$ cat config.mk
export PLATFORM = asap7
export DESIGN_NAME = event_recorder
export DESIGN_NICKNAME = d
export VERILOG_FILES = /design/src/rtl/event_recorder.sv
export SDC_FILE = /design/constraint.sdc
export NUM_CORES = 2
export LEC_CHECK = 0
export BUFFER_PORTS_ARGS = -buffer_cell BUFx2_ASAP7_75t_R
export CAP_MARGIN = 20
export CORE_ASPECT_RATIO = 0.75
export CORE_UTILIZATION = 58
export CORNER = BC
export CTS_CLUSTER_DIAMETER = 10
export DETAILED_ROUTE_END_ITERATION = 10
export HOLD_SLACK_MARGIN = 5.0
export PLACE_DENSITY_LB_ADDON = 0.08
export SETUP_SLACK_MARGIN = 15.0
export SLEW_MARGIN = 25
export SYNTH_ARGS = -nofsm -noshare
export SYNTH_HDL_FRONTEND = slang
export SYNTH_SLANG_ARGS = --single-unit
$ cat constraint.sdc
# times in ps, capacitances in fF
create_clock -name clk -period 520 [get_ports clk]
set_input_delay 78 -clock clk [delete_from_list [all_inputs] [get_ports clk]]
set_output_delay 78 -clock clk [all_outputs]
set_load 10 [all_outputs]
$ cat src/rtl/event_recorder.sv
// Records timestamped events into a buffer and replays them on NUM_CHANNELS
// independently delayed channels, once or looping; outputs are registered (1-cycle).
module event_recorder #(
  parameter int NUM_CHANNELS = 2,
  parameter int DATA_WIDTH   = 8,
  parameter int TIME_WIDTH   = 10,
  parameter int DEPTH        = 64,
  localparam int ENTRY_W     = TIME_WIDTH + DATA_WIDTH,
  localparam int AW          = $clog2(DEPTH),
  localparam int CW          = AW + 1
) (
  input  logic                            clk,
  input  logic                            reset,
  input  logic                            begin_write,
  input  logic                            stop_write,
  input  logic                            begin_read,
  input  logic                            stop_read,
  input  logic                            tick,
  input  logic [DATA_WIDTH-1:0]           write_data,
  input  logic                            write_trigger,
  input  logic                            loop,
  input  logic [NUM_CHANNELS*TIME_WIDTH-1:0] chan_delay,
  output logic [NUM_CHANNELS*ENTRY_W-1:0] read_data,
  output logic [NUM_CHANNELS-1:0]         read_trigger,
  output logic                            busy_write,
  output logic                            busy_read,
  output logic                            done,
  output logic                            overflow,
  output logic [CW-1:0]                   count
);

  typedef enum logic [1:0] {S_IDLE, S_RECORD, S_PLAY} state_e;

  localparam logic [CW-1:0] FULL = CW'(DEPTH);

  state_e                  state_q, state_d;
  logic [CW-1:0]           count_q, count_d;
  logic                    overflow_q, overflow_d;
  logic [TIME_WIDTH-1:0]   rtimer_q, rtimer_d;
  logic [TIME_WIDTH:0]     ptimer_q, ptimer_d;
  logic                    loop_q, loop_d;
  logic                    done_q, done_d;
  logic [CW-1:0]           ptr_q   [NUM_CHANNELS];
  logic [CW-1:0]           ptr_d   [NUM_CHANNELS];
  logic [TIME_WIDTH-1:0]   delay_q [NUM_CHANNELS];
  logic [TIME_WIDTH-1:0]   delay_d [NUM_CHANNELS];
  logic [ENTRY_W-1:0]      rdata_q [NUM_CHANNELS];
  logic [ENTRY_W-1:0]      rdata_d [NUM_CHANNELS];
  logic [NUM_CHANNELS-1:0] trig_q, trig_d;
  logic [ENTRY_W-1:0]      rd_entry [NUM_CHANNELS];
  logic [ENTRY_W-1:0]      mem_q   [DEPTH];
  logic                    mem_we;
  logic [ENTRY_W-1:0]      mem_wdata;
  logic                    start_rec, all_done, emit_en;

  always_ff @(posedge clk) begin
    if (!reset) begin
      state_q    <= S_IDLE;
      count_q    <= '0;
      overflow_q <= 1'b0;
      rtimer_q   <= '0;
      ptimer_q   <= '0;
      loop_q     <= 1'b0;
      done_q     <= 1'b0;
      trig_q     <= '0;
      for (int c = 0; c < NUM_CHANNELS; c++) begin
        ptr_q[c]   <= '0;
        delay_q[c] <= '0;
        rdata_q[c] <= '0;
      end
    end else begin
      state_q    <= state_d;
      count_q    <= count_d;
      overflow_q <= overflow_d;
      rtimer_q   <= rtimer_d;
      ptimer_q   <= ptimer_d;
      loop_q     <= loop_d;
      done_q     <= done_d;
      trig_q     <= trig_d;
      ptr_q      <= ptr_d;
      delay_q    <= delay_d;
      rdata_q    <= rdata_d;
    end
  end

  always_ff @(posedge clk) begin
    if (reset && mem_we) mem_q[count_q[AW-1:0]] <= mem_wdata;
  end

  always_comb begin
    state_d    = state_q;
    count_d    = count_q;
    overflow_d = overflow_q;
    rtimer_d   = rtimer_q;
    ptimer_d   = ptimer_q;
    loop_d     = loop_q;
    done_d     = 1'b0;
    trig_d     = '0;
    ptr_d      = ptr_q;
    delay_d    = delay_q;
    rdata_d    = rdata_q;
    mem_we     = 1'b0;
    mem_wdata  = {rtimer_q, write_data};
    start_rec  = 1'b0;
    emit_en    = 1'b0;
    all_done   = 1'b1;
    for (int c = 0; c < NUM_CHANNELS; c++) begin
      rd_entry[c] = mem_q[ptr_q[c][AW-1:0]];
      if (ptr_q[c] < count_q) all_done = 1'b0;
    end

    unique case (state_q)
      S_IDLE: begin
        if (begin_write) begin
          start_rec = 1'b1;
        end else if (begin_read) begin
          if (count_q == '0) begin
            done_d = 1'b1;
          end else begin
            state_d  = S_PLAY;
            ptimer_d = '0;
            loop_d   = loop;
            for (int c = 0; c < NUM_CHANNELS; c++) begin
              ptr_d[c]   = '0;
              delay_d[c] = chan_delay[c*TIME_WIDTH +: TIME_WIDTH];
            end
          end
        end
      end
      S_RECORD: begin
        if (stop_write) begin
          state_d = S_IDLE;
        end else if (begin_write) begin
          start_rec = 1'b1;
        end else if (tick) begin
          if (&rtimer_q) state_d = S_IDLE;
          else           rtimer_d = rtimer_q + 1'b1;
        end
        // A restart discards the coincident event; a stop still keeps it.
        if (write_trigger && (stop_write || !begin_write)) begin
          if (count_q == FULL) begin
            overflow_d = 1'b1;
          end else begin
            mem_we  = 1'b1;
            count_d = count_q + 1'b1;
          end
        end
      end
      S_PLAY: begin
        if (stop_read) begin
          state_d = S_IDLE;
        end else if (begin_write) begin
          start_rec = 1'b1;
        end else if (all_done) begin
          if (loop_q) begin
            ptimer_d = '0;
            for (int c = 0; c < NUM_CHANNELS; c++) ptr_d[c] = '0;
          end else begin
            state_d = S_IDLE;
            done_d  = 1'b1;
          end
        end else begin
          emit_en = 1'b1;
          if (tick && !(&ptimer_q)) ptimer_d = ptimer_q + 1'b1;
        end
      end
      default: state_d = S_IDLE;
    endcase

    if (start_rec) begin
      state_d    = S_RECORD;
      count_d    = '0;
      overflow_d = 1'b0;
      rtimer_d   = '0;
    end

    for (int c = 0; c < NUM_CHANNELS; c++) begin
      if (emit_en && (ptr_q[c] < count_q) &&
          ({1'b0, rd_entry[c][ENTRY_W-1:DATA_WIDTH]} + {1'b0, delay_q[c]} <= ptimer_q)) begin
        trig_d[c]  = 1'b1;
        rdata_d[c] = rd_entry[c];
        ptr_d[c]   = ptr_q[c] + 1'b1;
      end
    end
  end

  always_comb begin
    busy_write   = (state_q == S_RECORD);
    busy_read    = (state_q == S_PLAY);
    done         = done_q;
    overflow     = overflow_q;
    count        = count_q;
    read_trigger = trig_q;
    read_data    = '0;
    for (int c = 0; c < NUM_CHANNELS; c++) read_data[c*ENTRY_W +: ENTRY_W] = rdata_q[c];
  end

endmodule

Word-level counts from Yosys, hierarchy flattened
Memories as Yosys holds them, arrays and structs flattened. A register that Yosys moved wholly into a read port is not among the register bits.
Index checks and enable logic that the tools add are counted.

word-level totals
  word-level logic and storage cells = 160
  flip-flop bits (word level) = 105
  RAM bits = 1152
  memories kept = 1
  input port bits = 37

cells by class
  mux-type cells = 61
  equality and inequality tests = 39
  $lt $le $gt $ge = 4
  add/subtract/negate cells = 7
  reduce and logical (&&, ||, !) cells = 27
  bitwise gates (word level) = 6

memory list
  memory  depth  width  rd ports  clocked after memory_dff  write ports  RTL line  RTL
  mem_q   64     18     2         2                         1            51        logic [ENTRY_W-1:0] mem_q [DEPTH];

operator list
  kind                   count
  $mux 14                7
  $mux 11                8
  $ne 3x3->1 const B     14
  $pmux 14 s2            1
  $mux 1                 24
  $mux 6                 4
  $reduce_and 8->1       3
  $add 10x10->11         2
  $le 11x11->1           2
  $mux 2                 11
  $pmux 11 s2            1
  $add 7x1->7 const B    3
  $ne 3x2->1 const B     6
  $reduce_and 9->1       2
  $ne 4x3->1 const B     4
  $ne 3x1->1 const B     5
  $lt 7x7->1             2
  $mux 7                 2
  $add 11x1->11 const B  1
  $reduce_and 11->1      1
  $add 10x1->10 const B  1
  $ne 2x2->1 const B     5
  $reduce_and 10->1      1
  $ne 4x2->1 const B     2
  18 further kinds       32

Logic depth before layout (Yosys ltp)
  depth in word-level cells = 13
  mapped depth = 23
  gate-level depth less buffers = 18

Worst setup path before layout
OpenSTA, ideal clock, no wires.

  path type = reg2reg
  start = register (tool-made name)
  end = register (tool-made name)
  stages on the path, launching flop included = 22
  library setup time = 15.2 ps
  path buffers = 4
  data required time = 504.8 ps
  arrival time = 492.3 ps
  slack = 12.5 ps
  path through = DFFHQNx1 INVx3 AND2x2 BUFx3 BUFx2 AO33x2 OA33x2 OA21x2 AO22x1 INVx1 FAx1 MAJx2 MAJx2 AO21x1 XOR2x2 OA211x2 AND5x2 AO211x2 AO21x1 BUFx6f BUFx12f AO31x2

==> flow_summary.ini <==
[power]
combPwrFrac_pct = 13.3
p_int_w = 0.00641
powerDensity_mw_per_mm2 = 7320
seqPwrFrac_pct = 45.0
p_leak_nw = 927
p_sw_w = 0.00197
p_sw_share_pct = 23.5
power_frac_clock_pct = 41.7
ir_drop_v = 0.00378

[logic_synthesis]
avgSynthCellArea_um2 = 0.119
synthTopCellsByArea = DFFHQNx1, NAND2x1, OA211x2
synthSimpleGateAreaFrac_pct = 26.5
ys_types = 49
synth_comb_area_leader = compound AO/OA/AOI/OAI gates
ys.warnings.count = 1
synthAdderAreaFrac_pct = 0.278
synth-seq-cells = 1269
synthFlopType = DFFHQNx1
synth_compound_area_share_pct = 29.8
yosysTopAreaCell = DFFHQNx1
synth-async-reset-ratio_pct = 0
netlist_instances = 9116
synthXorXnorAreaFrac_pct = 0.723
yosysMostFrequentCell = NAND2x1
ys_seq_area_share_pct = 34.0
synth_common_cells = NAND2x1, DFFHQNx1, AO21x1, OA211x2, BUFx2
syn-num-nets = 9155
syn-cell-area_mm2 = 0.00109
netlist.area_leader.share_pct = 34.0

[final_layout]
final_core_util_pct = 61.5
n_antenna_cell = 0
drive_above_1_share_pct = 30.6
area_delta_synth_final_pct = 5.18
finalInstanceArea_mm2 = 0.00115
layout.nets = 8998
fillCellCount = 9831

[floorplanning]
pin_count = 86
die_x_um = 52.0
die_area_mm2 = 0.00206
num_rows = 138
die_y_um = 39.5
start_util_pct = 58.5
design.core.area_mm2 = 0.00186

[timing]
setup_ws_ps = -38.0
finalClockSkew_ps = 12.6
rsz0062_at_grt = true
min_period_ps = 558
report.final.slew_viol_count = 58
hold_ws_ps = 19.7
fmax_mhz = 1790
slew_headroom_pct = -15.9
finalCritPeriodShare_pct = 107
worstMarginPinSlew_ps = 371
setup_viol = 63
hold_viol_final = 0

[placed_design]
dpl.hpwl_mm = 23.0
gp_congestion = 0.649
portBuffers = 85
placed_cell_area_mm2 = 0.00109

[min_path]
worstHoldPathType = in -> reg

[grt]
grt_util_all_layers_pct = 19.3
grt_remaining_overflow = 0
grt_max_degree = 119
grt_first_pass_wirelength_mm = 48.2
grt_pass1_vias = 73200

[setup_path]
cp_data_arrival_time_ps = 631
crit_type = reg -> reg
critPathMaxFanout = 116
slowest_stage = OA211x2
cp.buffers_inverters = 3
worst_setup_path_start_kind = flip-flop
timing.critical_path.cells = BUFx3 > BUFx6f > BUFx6f > OA211x2 > OR3x1 > AND3x1 > OR3x1 > OA211x2 > NOR2x1 > OA211x2 > AOI211x1
cp_common_cell = OA211x2
cp.required_ps = 593
max_stage_delay_ps = 74
worst_setup_path_end_kind = flip-flop
cp_top_family = compound AO/OA/AOI/OAI gates

[clocking]
cts_buffers = 67
clkTransAtPathRegs_ps = 16
cts_buffer_depth = 3
cts-root-buf = BUFx16f
htree_levels = 3
cts.sinks = 1269
cts_tree = built
clk_latency_ps = 84

[drt]
avgViaCountPerCell = 9.50
vias = 88900
drc = 0
drtIter0Drc = 2630
drt-pass1-iter-count = 5
routed_wl_mm = 34.7
wl_per_cell_um = 3.71
ant_nets = 0

[run_status]
failed_checks = slew limit, setup timing
status = finished, violations left

[run]
drv_cap = 0
[per-stage QoR]
step | total power, W | setup slack [ps] | TNS (ps) | instances
final | 0.00838 | -38.0 | -1468 | 9357
after global routing | 0.00850 | -35.9 | -1502 | 9357
after CTS | 0.00834 | -15.6 | -381 | 9331
after detailed placement | 0.00496 | -26.6 | -986 | 9173
after global placement | 0.00495 | -25.6 | -963 | 9170
after floorplan | 0.00466 | 16.3 | 0 | 9116
[cell type report]
| class | instances | area (µm²) | share of cell area, % |
|---|---|---|---|
| clock buffer | 107 | 36.6 | 3.20 |
| sequential | 1269 | 370 | 32.3 |
| clock inverter | 14 | 1.91 | 0.167 |
| inverter | 634 | 28.1 | 2.45 |
| multi-input combinational | 6323 | 626 | 54.7 |
| tap | 346 | 10.1 | 0.881 |
| timing repair buffer | 664 | 72.1 | 6.30 |
[worst reg2reg max path: cells and delay by family, from the launching register on]
kind                   cells  stage delay, ps
buffers and inverters      3             167
DFF                        1              58
AOI/OAI and AO/OA          4             251
and+or+nand+nor            4              80
[cells by family (layout without fill, tap and decap cells)]
group / after synthesis / count (layout)
compound gates: 3005 / 3005
xor+xnor: 49 / 49
fa+ha+maj: 22 / 22
buf+inv: 1525 / 1419
flops: 1269 / 1269
simple gates: 3246 / 3247
[registers in the layout, summed over array words and instances, names as in the netlist, named ones only]
register / count
mem_q: 1152
read_data: 36
delay_q: 20
ptr_q: 14
ptimer_q: 11
rtimer_q: 10
count: 7
read_trigger: 2
state_q: 2
done: 1
loop_q: 1
overflow: 1
[worst paths after layout]
kind	start	to	slack (ps)	depth (start not counted)
setup / recovery	flip-flop	read_data[2]	-38	11
hold / removal	chan_delay[14]	delay_q[4]	20	2
setup reg to reg	flip-flop	read_data[2]	-38	11
hold reg to reg	mem_q[28][10]	mem_q[28][10]	36	1
[power by group through the flow]
stage | registers, W | clock network (W) | logic [W]
2_1_floorplan | 0.00389 | 0 | 0.000771
3_3_place_gp | 0.00390 | 0 | 0.00105
3_5_place_dp | 0.00390 | 0 | 0.00106
4_1_cts | 0.00377 | 0.00348 | 0.00108
5_1_grt | 0.00377 | 0.00358 | 0.00115
6_report | 0.00377 | 0.00350 | 0.00112
[routing by layer]
metal	track usage [%]	share of wire (%)	routed length (µm)
M7	0	0.0087	3
M6	0.207	0.24	83
M5	2.56	2.1	726
M4	10.1	19	6710
M3	36.3	44	15400
M2	45.7	34	11700
[timing repair]
action / 4_1_cts / 5_1_grt
endpoints found under the setup margin: 64 / 64
pin swaps: 43 / 28
hold buffers: 3 / 0
gates resized for setup: 123 / 52
cloned: 9 / 2
hold endpoints to repair: 3 / 0
setup buffers: 25 / 13
[cell usage in the layout (no fill, tap or decap), types with 20 or more instances in the layout]
cell	instances
XNOR2x2	36
NAND2x1	1366
DFFHQNx1	1254
AOI21x1	402
AO33x2	33
BUFx4f	34
INVx1	624
AO221x1	22
AND3x1	619
AO32x1	26
OA21x2	459
AOI211x1	38
BUFx6f	140
OA211x2	913
OR2x2	48
AO22x1	40
BUFx12f	23
AOI22x1	24
BUFx24	66
AO21x1	957
MAJx2	20
OR4x1	76
OAI21x1	39
NOR2x1	377
BUFx3	376
OR3x1	326
BUFx2	95
AND2x2	329
(Power assumes the default switching activity.)
